--- src/rtl/priority_pkg.sv ---
// rtl/priority_pkg.sv - shared types and constants for the priority bit serializer
package priority_pkg;

   // Serializer control states
   typedef enum logic {
      IDLE = 1'b0,
      BUSY = 1'b1
   } state_t;

   // Walk order selectors sampled with each accepted mask
   localparam logic DIR_LSB_FIRST = 1'b0;
   localparam logic DIR_MSB_FIRST = 1'b1;

endpackage

--- src/rtl/priority_bit_pick.sv ---
// rtl/priority_bit_pick.sv - combinational one-hot pick of the lowest or highest set bit
module priority_bit_pick
   import priority_pkg::*;
#(
   parameter int WIDTH = 16
) (
   input  logic [WIDTH-1:0] mask_i,
   input  logic             dir_i,
   output logic [WIDTH-1:0] pick_o
);

   localparam logic [WIDTH-1:0] ONE = {{(WIDTH-1){1'b0}}, 1'b1};

   logic [WIDTH-1:0] mask_rev;
   logic [WIDTH-1:0] lsb_pick;
   logic [WIDTH-1:0] rev_pick;
   logic [WIDTH-1:0] msb_pick;

   // Bit-reverse the mask so the highest set bit becomes the lowest
   always_comb begin
      mask_rev = '0;
      for (int i = 0; i < WIDTH; i++) begin
         mask_rev[i] = mask_i[WIDTH-1-i];
      end
   end

   // Isolate the lowest set bit of both views (two's complement trick)
   always_comb begin
      lsb_pick = mask_i & (~mask_i + ONE);
      rev_pick = mask_rev & (~mask_rev + ONE);
   end

   // Reverse the isolated bit back and select by direction
   always_comb begin
      msb_pick = '0;
      for (int i = 0; i < WIDTH; i++) begin
         msb_pick[i] = rev_pick[WIDTH-1-i];
      end
      pick_o = (dir_i == DIR_MSB_FIRST) ? msb_pick : lsb_pick;
   end

endmodule

--- src/rtl/priority_bit_serializer.sv ---
// rtl/priority_bit_serializer.sv - walks every set bit of a mask as one-hot beats (option: PRIORITY_BIT_SERIALIZER_INDEX_OUT_EN)
module priority_bit_serializer
   import priority_pkg::*;
#(
   parameter int WIDTH = 16
) (
   input  logic                       clk_i,
   input  logic                       srst_i,
   input  logic [WIDTH-1:0]           data_i,
   input  logic                       dir_i,
   input  logic                       data_val_i,
   output logic                       ready_o,
   output logic [WIDTH-1:0]           data_o,
   output logic                       last_o,
   output logic                       data_val_o,
`ifdef PRIORITY_BIT_SERIALIZER_INDEX_OUT_EN
   output logic [$clog2(WIDTH)-1:0]   idx_o,
   output logic [$clog2(WIDTH+1)-1:0] cnt_o,
`endif
   input  logic                       ready_i
);

   state_t           state_q, state_d;
   logic [WIDTH-1:0] rem_q, rem_d;
   logic [WIDTH-1:0] data_q, data_d;
   logic             last_q, last_d;
   logic             dir_q, dir_d;

   logic             accept;
   logic [WIDTH-1:0] pick_mask;
   logic             pick_dir;
   logic [WIDTH-1:0] pick;
   logic [WIDTH-1:0] rest;

`ifdef PRIORITY_BIT_SERIALIZER_INDEX_OUT_EN
   localparam int IW = $clog2(WIDTH);
   localparam int CW = $clog2(WIDTH + 1);

   logic [IW-1:0] idx_q, idx_d, pick_idx;
   logic [CW-1:0] cnt_q, cnt_d;

   // Binary position of the one-hot pick (zero when nothing is set)
   always_comb begin
      pick_idx = '0;
      for (int i = 0; i < WIDTH; i++) begin
         if (pick[i]) pick_idx = IW'(i);
      end
   end

   assign idx_o = idx_q;
   assign cnt_o = cnt_q;
`endif

   // Ready is combinational from ready_i so back-to-back masks leave no gap
   assign ready_o    = (state_q == IDLE) | (last_q & ready_i);
   assign accept     = data_val_i & ready_o;
   assign data_o     = data_q;
   assign last_o     = last_q;
   assign data_val_o = (state_q == BUSY);

   // A freshly accepted mask takes the pick ahead of the remaining mask
   always_comb begin
      pick_mask = accept ? data_i : rem_q;
      pick_dir  = accept ? dir_i  : dir_q;
   end

   priority_bit_pick #(
      .WIDTH (WIDTH)
   ) u_pick (
      .mask_i (pick_mask),
      .dir_i  (pick_dir),
      .pick_o (pick)
   );

   assign rest = pick_mask & ~pick;

   // Next-state and next-beat selection; a stalled beat simply holds
   always_comb begin
      state_d = state_q;
      rem_d   = rem_q;
      data_d  = data_q;
      last_d  = last_q;
      dir_d   = dir_q;
`ifdef PRIORITY_BIT_SERIALIZER_INDEX_OUT_EN
      idx_d   = idx_q;
      cnt_d   = cnt_q;
`endif
      if (accept) begin
         state_d = BUSY;
         dir_d   = dir_i;
         data_d  = pick;
         rem_d   = rest;
         last_d  = (rest == '0);
`ifdef PRIORITY_BIT_SERIALIZER_INDEX_OUT_EN
         idx_d   = pick_idx;
         cnt_d   = '0;
`endif
      end else if ((state_q == BUSY) && ready_i) begin
         if (last_q) begin
            state_d = IDLE;
            data_d  = '0;
            last_d  = 1'b0;
            rem_d   = '0;
`ifdef PRIORITY_BIT_SERIALIZER_INDEX_OUT_EN
            idx_d   = '0;
            cnt_d   = '0;
`endif
         end else begin
            data_d  = pick;
            rem_d   = rest;
            last_d  = (rest == '0);
`ifdef PRIORITY_BIT_SERIALIZER_INDEX_OUT_EN
            idx_d   = pick_idx;
            cnt_d   = cnt_q + CW'(1);
`endif
         end
      end
   end

   // State and output registers with synchronous reset
   always_ff @(posedge clk_i) begin
      if (srst_i) begin
         state_q <= IDLE;
         rem_q   <= '0;
         data_q  <= '0;
         last_q  <= 1'b0;
         dir_q   <= DIR_LSB_FIRST;
`ifdef PRIORITY_BIT_SERIALIZER_INDEX_OUT_EN
         idx_q   <= '0;
         cnt_q   <= '0;
`endif
      end else begin
         state_q <= state_d;
         rem_q   <= rem_d;
         data_q  <= data_d;
         last_q  <= last_d;
         dir_q   <= dir_d;
`ifdef PRIORITY_BIT_SERIALIZER_INDEX_OUT_EN
         idx_q   <= idx_d;
         cnt_q   <= cnt_d;
`endif
      end
   end

endmodule

--- config.mk ---
export PLATFORM = ihp-sg13g2
export DESIGN_NAME = priority_bit_serializer
export DESIGN_NICKNAME = d
export VERILOG_FILES = /design/src/rtl/priority_pkg.sv /design/src/rtl/priority_bit_pick.sv /design/src/rtl/priority_bit_serializer.sv
export SDC_FILE = /design/constraint.sdc
export NUM_CORES = 1
export LEC_CHECK = 0
export BUFFER_PORTS_ARGS = -buffer_cell sg13g2_buf_2
export CORE_MARGIN = 22
export CORE_UTILIZATION = 55
export CTS_CLUSTER_SIZE = 6
export DETAILED_ROUTE_END_ITERATION = 8
export PLACE_DENSITY_LB_ADDON = 0.05
export RECOVER_POWER = 100
export SETUP_SLACK_MARGIN = 0.2
export SYNTH_ARGS = -nofsm -noshare
export SYNTH_HDL_FRONTEND = slang
export SYNTH_SLANG_ARGS = --single-unit
--- constraint.sdc ---
create_clock -name clk_i -period 2 [get_ports clk_i]
set_clock_uncertainty 0.2 [all_clocks]
set_input_delay 0.2 -clock clk_i [delete_from_list [all_inputs] [get_ports clk_i]]
set_output_delay 0.2 -clock clk_i [all_outputs]
set_load 0.01 [all_outputs]
# Yosys cells after proc, flatten, opt, wreduce, memory -nomap -nowiden
# Cells that the tools add are included.
# word_totals
register_bits	35
latch_bits	0
ram_bits	0
romBits	0
inputBits	21
word_cells	37
mem_count	0
# classes
add_sub_neg	2
mul	0
div_mod_pow	0
magnitude_cmp	0
eq_ne	0
shifts	0
n_mux	15
n_bitwise	10
n_reduce_logical	5
# ops
operator	n
16-bit two-way mux	8
16-bit bitwise AND	3
16-bit NOT	3
16-bit by 1-bit adder with 16-bit output, second input constant	2
16-bit zero test	1
1-bit two-way mux	7
2-bit nonzero test	2
1-bit bitwise AND	2
2-bit AND reduction	1
1-bit logical AND	1
1-bit NOT	1
1-bit OR	1

# Logic depth before layout (Yosys ltp)
# Gate-level depths: netlist of run 1.
# logic_depth
word_depth	14
mapped_depth	10
depth_no_buf	7

# Cells and area by module
# A second synthesis of run 1 with hierarchy kept.
# unflattened
cells_unflattened	284
hier_area_um2	4228.0
# modules_own_cells
mod	n_inst	cells_each	area_per_inst_um2	seq_area_each_um2
priority_bit_serializer	1	206	3491.5	1714.6
priority_bit_pick	1	78	736.6	0.0

# Worst setup path after synthesis of run 1
# OpenSTA, ideal clock, no wires.
# synth_timing
kind	reg2reg
start	register last_q (netlist: last_o)
end	register rem_q[13]
t_arrival_ns	1.197
required_ns	1.675
slack_ns	0.479
path_stages_with_launch	10
synth_period_minus_slack_ns	1.521
path_cell_list	dfrbpq_1 nand2_2 a21oi_1 buf_4 mux2_1 buf_4 nor3_1 o21ai_1 o21ai_1 nor2b_1
# synth_via
elab_chain_len	13
# synth_lines
item	line_no	rtl
start, declared	priority_bit_serializer.sv:26	logic last_q, last_d;
start signal, assigned	priority_bit_serializer.sv:136	last_q <= last_d;
1-bit bitwise AND	priority_bit_serializer.sv:55	assign ready_o = (state_q == IDLE) | (last_q & ready_i);
1-bit OR	priority_bit_serializer.sv:55	
1-bit bitwise AND	priority_bit_serializer.sv:56	assign accept = data_val_i & ready_o;
16-bit two-way mux	priority_bit_serializer.sv:63	pick_mask = accept ? data_i : rem_q;
16-bit NOT (on tied branches)	priority_bit_pick.sv:29, priority_bit_pick.sv:30	
16-bit by 1-bit adder with 16-bit output (on tied branches)	priority_bit_pick.sv:29, priority_bit_pick.sv:30	
16-bit bitwise AND (on tied branches)	priority_bit_pick.sv:29, priority_bit_pick.sv:30	
16-bit two-way mux	priority_bit_pick.sv:39	pick_o = (dir_i == DIR_MSB_FIRST) ? msb_pick : lsb_pick;
16-bit NOT	priority_bit_serializer.sv:75	assign rest = pick_mask & ~pick;
16-bit bitwise AND	priority_bit_serializer.sv:75	
16-bit two-way mux	priority_bit_serializer.sv:99	if (last_q) begin
16-bit two-way mux	priority_bit_serializer.sv:98	end else if ((state_q == BUSY) && ready_i) begin
16-bit two-way mux	priority_bit_serializer.sv:88	if (accept) begin
end signal, assigned	priority_bit_serializer.sv:134	rem_q <= rem_d;
end, declared	priority_bit_serializer.sv:24	logic [WIDTH-1:0] rem_q, rem_d;
# Parallel ways exist; a longest one is shown, timed or not. The select of a mux whose other input is x is not followed.
# A chain may end at the register's enable or synchronous reset.

# Worst setup path after layout of run 1
# layout_timing
start	register last_q (netlist: last_o)
end	register last_q (netlist: last_o)
# layout_via
elab_chain_len	14
# layout_lines
item	line_no
1-bit bitwise AND	priority_bit_serializer.sv:55
1-bit OR	priority_bit_serializer.sv:55
1-bit bitwise AND	priority_bit_serializer.sv:56
16-bit two-way mux	priority_bit_serializer.sv:63
16-bit NOT (on tied branches)	priority_bit_pick.sv:29, priority_bit_pick.sv:30
16-bit by 1-bit adder with 16-bit output (on tied branches)	priority_bit_pick.sv:29, priority_bit_pick.sv:30
16-bit bitwise AND (on tied branches)	priority_bit_pick.sv:29, priority_bit_pick.sv:30
16-bit two-way mux	priority_bit_pick.sv:39
16-bit NOT	priority_bit_serializer.sv:75
16-bit bitwise AND	priority_bit_serializer.sv:75
16-bit zero test	priority_bit_serializer.sv:93, priority_bit_serializer.sv:111
1-bit two-way mux	priority_bit_serializer.sv:99
1-bit two-way mux	priority_bit_serializer.sv:98
1-bit two-way mux	priority_bit_serializer.sv:88
# Parallel ways exist; a longest one is shown, timed or not. The select of a mux whose other input is x is not followed.

==> impl_metrics.ini, run 1 <==
[power]
ir_drop_mv = 5.61
switching_share_pct = 24.9
combPwrFrac_pct = 26.1
p_total_w = 0.00182
p_int_w = 0.00137
pwr_density_cell_mw_per_mm2 = 296
power_frac_seq_pct = 55.4
clockPowerShare_pct = 18.5
netSwitchingPower_w = 0.000452
power.leakage_nw = 257

[die]
fp.dieW_um = 145
die_y_um = 145
coreArea_mm2 = 0.00991
row_count = 26
start_util_pct = 56.5
dieArea_mm2 = 0.0210
pin_count = 40
nWellTaps = 0

[detailed_routing]
vias = 3120
vias_per_cell = 6.53
drcViolationCount = 0
drtIter0Drc = 301
ant_nets = 0
wl_um = 13300
drt_first_pass_iters = 4
wl_per_cell_um = 27.7

[sta]
rsz0062_at_grt = true
fmax_mhz = 554
fin_tns_setup_ps = 0
fin_crit_ps = 1810
hold_viol_final = 0
slew_violations = 0
setup_viol = 0
drv_fanout = 0
period_share_pct = 90.3
worstMarginPinSlew_ps = 354
maxSlewHeadroom_pct = 85.9

[critical_path]
critPathMaxFanout = 7
cp.required_ps = 1890
reg2regPathDepth = 9
crit_type = reg -> reg
end_kind = flip-flop
critPathLaunchType = flip-flop
arrival_ps = 1700

[min_path]
holdPathStages = 2
hold_class = reg -> reg

[synth]
synth-main-ff-cell = dfrbpq_1
yosys_warnings = 1
avgSynthCellArea_um2 = 14.4
netlist_area_mm2 = 0.00560
yosysTopAreaCellShare_pct = 30.6
yosysTopAreaCell = dfrbpq_1
synthCells = 390
synth_seq_area_share_pct = 30.6
ys_types = 32
ys_ff_latch = 35
synth.area.top_cells = dfrbpq_1 31%, mux2_1 11%, a21oi_1 5.3%

[global_route]
antenna_found_initial = 0
grt_pass1_wl_um = 20800
grt_max_degree = 9
grt.total_usage_pct = 8.79
overflow = 0
grt_pass1_vias = 3131

[outcome]
status = completed

[placement]
io_buffers = 39
routabilityCongestion = 0.609
post-dp-hpwl_um = 11000

[clocking]
h-tree-depth = 3
cts_root_buf = buf_4
cts_tree = built
clock_latency_ps = 230
cts_buffers = 9
clk_pin_slew_ps = 40
cts.sinks = 35
clock_path_buffers = 2

[layout]
fill_cells = 562
num-nets-final = 496
drive_above_1_share_pct = 10.3
synthToLayoutAreaGrowth_pct = 9.85
antenna_cells = 0

[run]
maxCapViolCount = 0
[layer usage]
layer | vias to the layer above | GRT usage, % | wire length [um]
Metal5 | - | 0 | 20
Metal2 | 1427 | 22.8 | 6840
Metal1 | 1557 | - | -
Metal4 | 2 | 0.591 | 837
Metal3 | 134 | 13.1 | 5560
[cell families after synthesis]
| logic type | Yosys count | synth area share [%] |
|---|---|---|
| other | 1 | 0.130 |
| AOI/OAI and AO/OA | 73 | 13.5 |
| buffers and inverters | 51 | 10.5 |
| and+or+nand+nor | 191 | 32.5 |
| muxes | 39 | 12.8 |
| DFF | 35 | 30.6 |
[through the flow]
| step | std cells | util [%] | hold slack [ps] | cell area, um^2 | worst slack, ps |
|---|---|---|---|---|---|
| 3_5_place_dp | 459 | 60.3 | 89.5 | 5970 | 87.0 |
| 2_1_floorplan | 424 | - | 98.6 | 5850 | 479 |
| 3_3_place_gp | 459 | 60.3 | 86.3 | 5970 | 165 |
| 5_1_grt | 478 | 62.1 | 108 | 6150 | 93.3 |
| 4_1_cts | 475 | 62.3 | 75.6 | 6170 | 254 |
| 6_report | 478 | 62.1 | 97.6 | 6150 | 194 |
[power by group through the flow]
stage                     combinational, W  sequential (W)  clock [W]
final                             0.000475         0.00101   0.000337
after global routing              0.000514         0.00101   0.000377
after CTS                         0.000465         0.00101   0.000350
after detailed placement          0.000460         0.00102          0
after global placement            0.000460         0.00102          0
after floorplan                   0.000363         0.00101          0
[worst max-delay path, cell delays in order (launching register included)]
cell      delay (ps)
dfrbpq_1         210
nand2_1          120
a21o_1           190
buf_4            120
buf_1            100
mux2_1           150
a221oi_1         110
nor4_1           210
nand4_1          150
o21ai_1          120
[final timing paths]
| kind | startpoint | to | slack [ps] |
|---|---|---|---|
| worst min register to register | data_o[6]$_SDFFE_PP0P_ | data_o[6]$_SDFFE_PP0P_ | 100 |
| worst max register to register | last_o$_SDFFE_PP0P_ | last_o$_SDFFE_PP0P_ | 190 |
| worst min-delay path | data_o[6]$_SDFFE_PP0P_ | data_o[6]$_SDFFE_PP0P_ | 100 |
| worst max-delay path | last_o$_SDFFE_PP0P_ | last_o$_SDFFE_PP0P_ | 190 |
[registers in the layout (all words and copies together) (netlist names)]
name / cells
data_val_o: 1
last_o: 1
data_o: 16
dir_q: 1
rem_q: 16
[synth_stat cells (8+ instances only)]
cell and instances:
nor4_1 18, nand2_1 38, nor2b_1 11, nor3_1 10, buf_4 13, a21oi_1 33
nand2b_1 14, nor2_1 37, mux2_1 34, dfrbpq_1 35, buf_1 12, nand3_1 17
and2_1 11, a22oi_1 22, or4_1 8, nor4_2 8, inv_1 13
[cell usage in the layout (no fill, tap or decap)]
master,netlist,final
nand3_1,17,17
and2_1,11,11
nand4_1,4,4
dfrbpq_1,35,35
mux2_2,5,5
a21oi_2,0,1
o21ai_1,7,7
buf_2,5,22
buf_8,6,2
buf_4,13,11
nor4_2,8,7
buf_1,12,49
nor3_1,10,10
mux2_1,34,34
nor2b_1,11,11
or2_1,4,4
or3_1,2,2
a21o_1,4,4
nand2b_1,14,14
nand2_1,38,39
a22oi_1,22,22
inv_2,1,1
nor4_1,18,19
nor2_1,37,37
nand3b_1,6,6
tiehi,1,35
inv_1,13,18
or4_1,8,8
a221oi_1,7,7
dlygate4sd3_1,0,2
a21oi_1,33,32
and3_1,2,2
[layout make-up]
class	instances	area, um^2	share of cell area (%)
clock buffers	9	131	2.12
flip-flops and latches	35	1710	27.9
clock inverters	5	27.2	0.442
multi-input cells	303	3280	53.4
inverters	14	78.0	1.27
tie cells	35	254	4.13
repair buffers	77	664	10.8
[what timing repair did]
| item | 4_1_cts | 5_1_grt |
|---|---|---|
| hold buffers | 2 | 0 |
| endpoints found under the setup margin | 1 | 1 |
| endpoints found under the hold margin | 3 | 0 |
| resized for setup | 1 | 3 |
| setup buffers | 0 | 3 |
| pin swaps | 0 | 1 |
No activity file was read; power rests on OpenSTA's default activity.
==> run 2, diff against run 1 <==
--- a/config.mk
+++ b/config.mk
@@ -10,6 +10,7 @@
 export CORE_UTILIZATION = 55
 export CTS_CLUSTER_SIZE = 6
 export DETAILED_ROUTE_END_ITERATION = 8
+export GPL_TIMING_DRIVEN = 0
 export PLACE_DENSITY_LB_ADDON = 0.05
 export RECOVER_POWER = 100
 export SETUP_SLACK_MARGIN = 0.2
==> constraint.sdc (replaced) <==
create_clock -name clk_i -period 2.31 [get_ports clk_i]
set_clock_uncertainty 0.2 [all_clocks]
set_input_delay 0.231 -clock clk_i [delete_from_list [all_inputs] [get_ports clk_i]]
set_output_delay 0.231 -clock clk_i [all_outputs]
set_load 0.01 [all_outputs]
==> run 2 against run 1 <==
  * Global-route usage increased by 0.63 points
  * Combinational power decreased by 4.8%
  * Sequential share of layout area decreased by 1.2 points
  * Clock power decreased by 11%
  * Via count increased by 8.3%
  * Sequential cell count unchanged
  * Worst hold slack got worse by 69 ps
  * Power decreased by 11%
  * Critical endpoint unchanged
  * Largest power group unchanged
==> impl_metrics.ini, run 2 (synthesized netlist as in run 1, its figures left out) <==
[outcome]
status = completed

[layout]
fill_cells = 562
num-nets-final = 511
antenna_cells = 0
multi_input_area_mm2 = 0.00329
regArea_mm2 = 0.00171
finish.utilization_pct = 65.0
drive_above_1_share_pct = 12.4
synthToLayoutAreaGrowth_pct = 15.0
final_common_cell = buf_1
finalNonFillerCells = 493
layout_common_cells = 52 x buf_1, 39 x nand2_1, 37 x nor2_1, 36 x mux2_1

[sta]
setup_viol = 0
fin_tns_setup_ps = 0
period_share_pct = 90.7
fin_crit_ps = 2100
rsz0062_at_grt = false
hold_viol_final = 0
postLayoutSetupSlackWorst_ps = 214
drv_fanout = 0
fmax_mhz = 477
maxSlewHeadroom_pct = 89.4
worstMarginPinSlew_ps = 266
slew_violations = 0

[detailed_routing]
drt_first_pass_iters = 4
drcViolationCount = 0
vias_per_cell = 6.86
wl_um = 14500
wl_per_cell_um = 29.5
dr_wl_metal3_um = 6110
vias = 3380
wl_metal4_um = 1490
drtIter0Drc = 349
ant_nets = 0
wl_metal2_um = 6830

[die]
coreArea_mm2 = 0.00991
pin_count = 40
start_util_pct = 56.5
fp.dieW_um = 145
die_y_um = 145
row_count = 26
dieArea_mm2 = 0.0210
nWellTaps = 0

[power]
ir_drop_mv = 2.50
p_total_w = 0.00162
power.leakage_nw = 241
pwr_density_cell_mw_per_mm2 = 251

[global_route]
grt_max_degree = 9
antenna_found_initial = 0
grt.total_usage_pct = 9.42
grt_pass1_vias = 3217
grt_pass1_wl_um = 22100
overflow = 0

[clocking]
cts_root_buf = buf_4
clock_latency_ps = 230
cts_buffers = 9
clock_path_buffers = 2
cts_tree = built
h-tree-depth = 3
cts.sinks = 35
clk_pin_slew_ps = 40

[run]
maxCapViolCount = 0

[placement]
routabilityCongestion = 0.631
dp.cells = 478
post-dp-hpwl_um = 11900
post-place-ws_ps = -94.1
io_buffers = 31

[min_path]
hold_class = in -> reg

[critical_path]
arrival_ps = 1990
crit_type = reg -> reg
cp.required_ps = 2210
critPathMaxFanout = 8
critPathLaunchType = flip-flop
end_kind = flip-flop
[run 2: changes by cell type in the layout (fill, tap and decap cells not counted), moves of 2 or more]
cell / before / now
buf_2: 22 / 19
buf_1: 49 / 52
mux2_2: 5 / 3
buf_4: 11 / 22
mux2_1: 34 / 36
buf_8: 2 / 6
[run 2: final timing paths]
check                                from                 endpoint  slack (ps)  cells past startpoint
setup / recovery      last_o$_SDFFE_PP0P_      last_o$_SDFFE_PP0P_         210                     11
hold / removal                 data_val_i  data_val_o$_SDFFE_PP0P_          30                      3
setup reg to reg      last_o$_SDFFE_PP0P_      last_o$_SDFFE_PP0P_         210                     11
hold reg to reg   data_o[11]$_SDFFE_PP0P_  data_o[11]$_SDFFE_PP0P_          90                      2
[run 2: metrics by stage]
step / area [um^2] / hold slack [ps]
finish: 6440 / 29.0
global route: 6440 / 22.9
CTS: 6470 / 20.3
detailed placement: 6290 / 87.1
global placement: 6130 / 83.9
floorplan: 5850 / 98.6
[run 2: critical path: stages, from the launching register on]
cell,delay (ps)
dfrbpq_1,210
nand2_1,90
a21oi_1,90
buf_1,140
buf_4,170
mux2_1,120
buf_4,100
buf_1,190
mux2_1,250
a22oi_1,130
nand4_1,150
o21ai_1,110
[run 2: report_power, final]
part | total (W) | switching [W] | internal [W]
sequential | 0.000865 | 0.0000144 | 0.000851
combinational | 0.000452 | 0.000250 | 0.000202
clock | 0.000301 | 0.000151 | 0.000149
total | 0.00162 | 0.000416 | 0.00120
[run 2: cell type report]
class,instances,share of cell area [%]
Buffer,37,7.67
Clock buffer,9,2.03
Clock inverter,5,0.423
Inverter,14,1.21
Multi-Input combinational cell,303,51.1
Sequential cell,35,26.6
Tie cell,35,3.95
Timing Repair Buffer,55,6.96
[run 2: per-layer routing]
metal   GRT usage (%)  share of wire, %  vias up
Metal4          0.985                10       10
Metal5              0              0.60        -
Metal3           14.1                42      237
Metal2           24.0                47     1536
Metal1              -                 -     1597
[run 2: what timing repair did]
item | in CTS | in global routing
hold buffers | 1 | 0
setup endpoints to repair | 10 | 2
setup buffers | 0 | 0
pin swaps | 0 | 0
resized for setup | 3 | 4
endpoints found under the hold margin | 1 | 0
==> run 3, diff against run 2 <==
--- a/config.mk
+++ b/config.mk
@@ -11,6 +11,7 @@
 export CTS_CLUSTER_SIZE = 6
 export DETAILED_ROUTE_END_ITERATION = 8
 export GPL_TIMING_DRIVEN = 0
+export HOLD_SLACK_MARGIN = 0.02
 export PLACE_DENSITY_LB_ADDON = 0.05
 export RECOVER_POWER = 100
 export SETUP_SLACK_MARGIN = 0.2
==> constraint.sdc (replaced) <==
create_clock -name clk_i -period 2.3 [get_ports clk_i]
set_clock_uncertainty 0.2 [all_clocks]
set_input_delay 0.23 -clock clk_i [delete_from_list [all_inputs] [get_ports clk_i]]
set_output_delay 0.23 -clock clk_i [all_outputs]
set_load 0.01 [all_outputs]
==> run 3 against run 2 <==
  * Critical path depth stayed put
  * Clock power hardly changed
  * Worst setup slack better by 25 ps
  * Register-to-register slack better by 30 ps
  * Sequential power is 0.5% higher
  * First-iteration DRC count is 2.3% lower
  * Combinational power is 1% higher
  * Die area stayed put
  * Worst hold slack better by 64 ps
  * Sequential cell count stayed put
  * Cell area is 0.39% higher
  * Final cell count is 0.20% higher
  * Critical path type unchanged
==> impl_metrics.ini, run 3 (synthesized netlist as in run 1, its figures left out) <==
[outcome]
status = completed

[global_route]
grt.total_usage_pct = 9.43
grt_pass1_vias = 3222
overflow = 0
grt_max_degree = 9
grt_pass1_wl_um = 22100
antenna_found_initial = 0

[power]
power.leakage_nw = 240
ir_drop_mv = 2.51
pwr_density_cell_mw_per_mm2 = 252

[layout]
synthToLayoutAreaGrowth_pct = 15.4
drive_above_1_share_pct = 12.1
antenna_cells = 0
finalNonFillerCells = 494
finish.utilization_pct = 65.2
layout_common_cells = 53 x buf_1, 39 x nand2_1, 37 x nor2_1, 36 x mux2_1
fill_cells = 561
final_cell_area_mm2 = 0.00646
final_common_cell = buf_1
num-nets-final = 512

[clocking]
h-tree-depth = 3
clock_latency_ps = 230
clk_pin_slew_ps = 40
cts.sinks = 35
clock_path_buffers = 2
cts_buffers = 9
cts_root_buf = buf_4
cts_tree = built
cts_setup_buffers = 0

[sta]
period_share_pct = 89.6
hold_viol_final = 0
postLayoutSetupSlackWorst_ps = 239
fmax_mhz = 485
worstMarginPinSlew_ps = 263
rsz0062_at_grt = false
setup_viol = 0
maxSlewHeadroom_pct = 89.5
drv_fanout = 0
slew_violations = 0
fin_crit_ps = 2060

[placement]
dp.cells = 478
place_area_mm2 = 0.00629
routabilityCongestion = 0.631
io_buffers = 31
post-place-ws_ps = -103
post-dp-hpwl_um = 11900

[die]
coreArea_mm2 = 0.00991
fp.dieW_um = 145
dieArea_mm2 = 0.0210
nWellTaps = 0
pin_count = 40
die_y_um = 145
row_count = 26
start_util_pct = 56.5

[detailed_routing]
vias = 3393
drtIter0Drc = 341
vias_per_cell = 6.87
drt_first_pass_iters = 5
ant_nets = 0
wl_um = 14500
drcViolationCount = 0
wl_per_cell_um = 29.4

[min_path]
holdPathStages = 2
hold_start = data_o[11]$_SDFFE_PP0P_
hold_end = data_o[11]$_SDFFE_PP0P_
hold_class = reg -> reg

[critical_path]
critPathMaxFanout = 8
cpLargestDelayFamily = buffers and inverters
end_kind = flip-flop
crit_top_cell = buf_4
critPathLaunchType = flip-flop
regToRegStartpoint = last_o$_SDFFE_PP0P_
reg2regPathDepth = 11
crit_buf_inv = 4
slowest_stage = mux2_1
rr_endpoint = last_o$_SDFFE_PP0P_
cp.required_ps = 2200
reg2reg_slack_ps = 240
path_cells = nand2_1, a21oi_1, buf_4, buf_4, mux2_1, buf_4, buf_1, mux2_1, a22oi_1, nand4_1, o21ai_1
arrival_ps = 1960
crit_type = reg -> reg
slowest_delay_ps = 250

[run]
maxCapViolCount = 0
[run 3: cell types whose count changed in the layout (fill, tap and decap cells not counted), sizes merged]
| cell | change |
|---|---|
| dlygate4sd3 | +1 |
[run 3: power by group]
| group | internal [W] | total, W | switching [W] |
|---|---|---|---|
| logic | 0.000205 | 0.000457 | 0.000252 |
| registers | 0.000855 | 0.000869 | 0.0000144 |
| clock network | 0.000150 | 0.000300 | 0.000150 |
[run 3: worst max-delay path by stage]
stage / depth (start not counted) / endpoint / start
after floorplan: 8 / last_o$_SDFFE_PP0P_ / data_i[8]
after global placement: 10 / rem_q[13]$_SDFFE_PP0P_ / ready_i
after detailed placement: 13 / last_o$_SDFFE_PP0P_ / ready_i
after CTS: 11 / rem_q[13]$_SDFFE_PP0P_ / last_o$_SDFFE_PP0P_
after global routing: 11 / last_o$_SDFFE_PP0P_ / last_o$_SDFFE_PP0P_
final: 11 / last_o$_SDFFE_PP0P_ / last_o$_SDFFE_PP0P_
[run 3: cell type report]
type	instances	area, um^2	share of cell area (%)
Buffer	37	497	7.69
Inverter	14	78.0	1.21
Multi-Input combinational cell	303	3290	50.9
Sequential cell	35	1710	26.5
Clock inverter	5	27.2	0.421
Clock buffer	9	131	2.02
Tie cell	35	254	3.93
Timing Repair Buffer	56	470	7.27
[run 3: routing by layer]
| layer | share of wire (%) | wire length [um] | vias up | track usage, % |
|---|---|---|---|---|
| Metal1 | - | - | 1601 | - |
| Metal2 | 47 | 6890 | 1562 | 24.1 |
| Metal5 | 0.37 | 54 | - | 0 |
| Metal4 | 9.5 | 1380 | 10 | 0.985 |
| Metal3 | 43 | 6220 | 220 | 14.1 |
[run 3: what timing repair did]
item / in CTS / in global routing
cloned: 0 / 0
hold endpoints to repair: 2 / 0
resized for setup: 3 / 6
endpoints found under the setup margin: 10 / 4
hold buffers: 2 / 0
[run 3: per-stage QoR]
step	total power, W	hold slack, ps	setup TNS [ps]
after floorplan	0.00119	98.6	0
after global placement	0.00130	83.9	0
after detailed placement	0.00132	87.1	-113
after CTS	0.00162	91.6	0
after global routing	0.00169	114	0
final	0.00163	93.0	0
[run 3: worst register-to-register path, delay by kind of cell, from the launching register on]
| family | cells | stage delay (ps) |
|---|---|---|
| buf+inv | 4 | 560 |
| flops | 1 | 210 |
| simple gates | 2 | 250 |
| compound gates | 3 | 330 |
| mux | 2 | 370 |
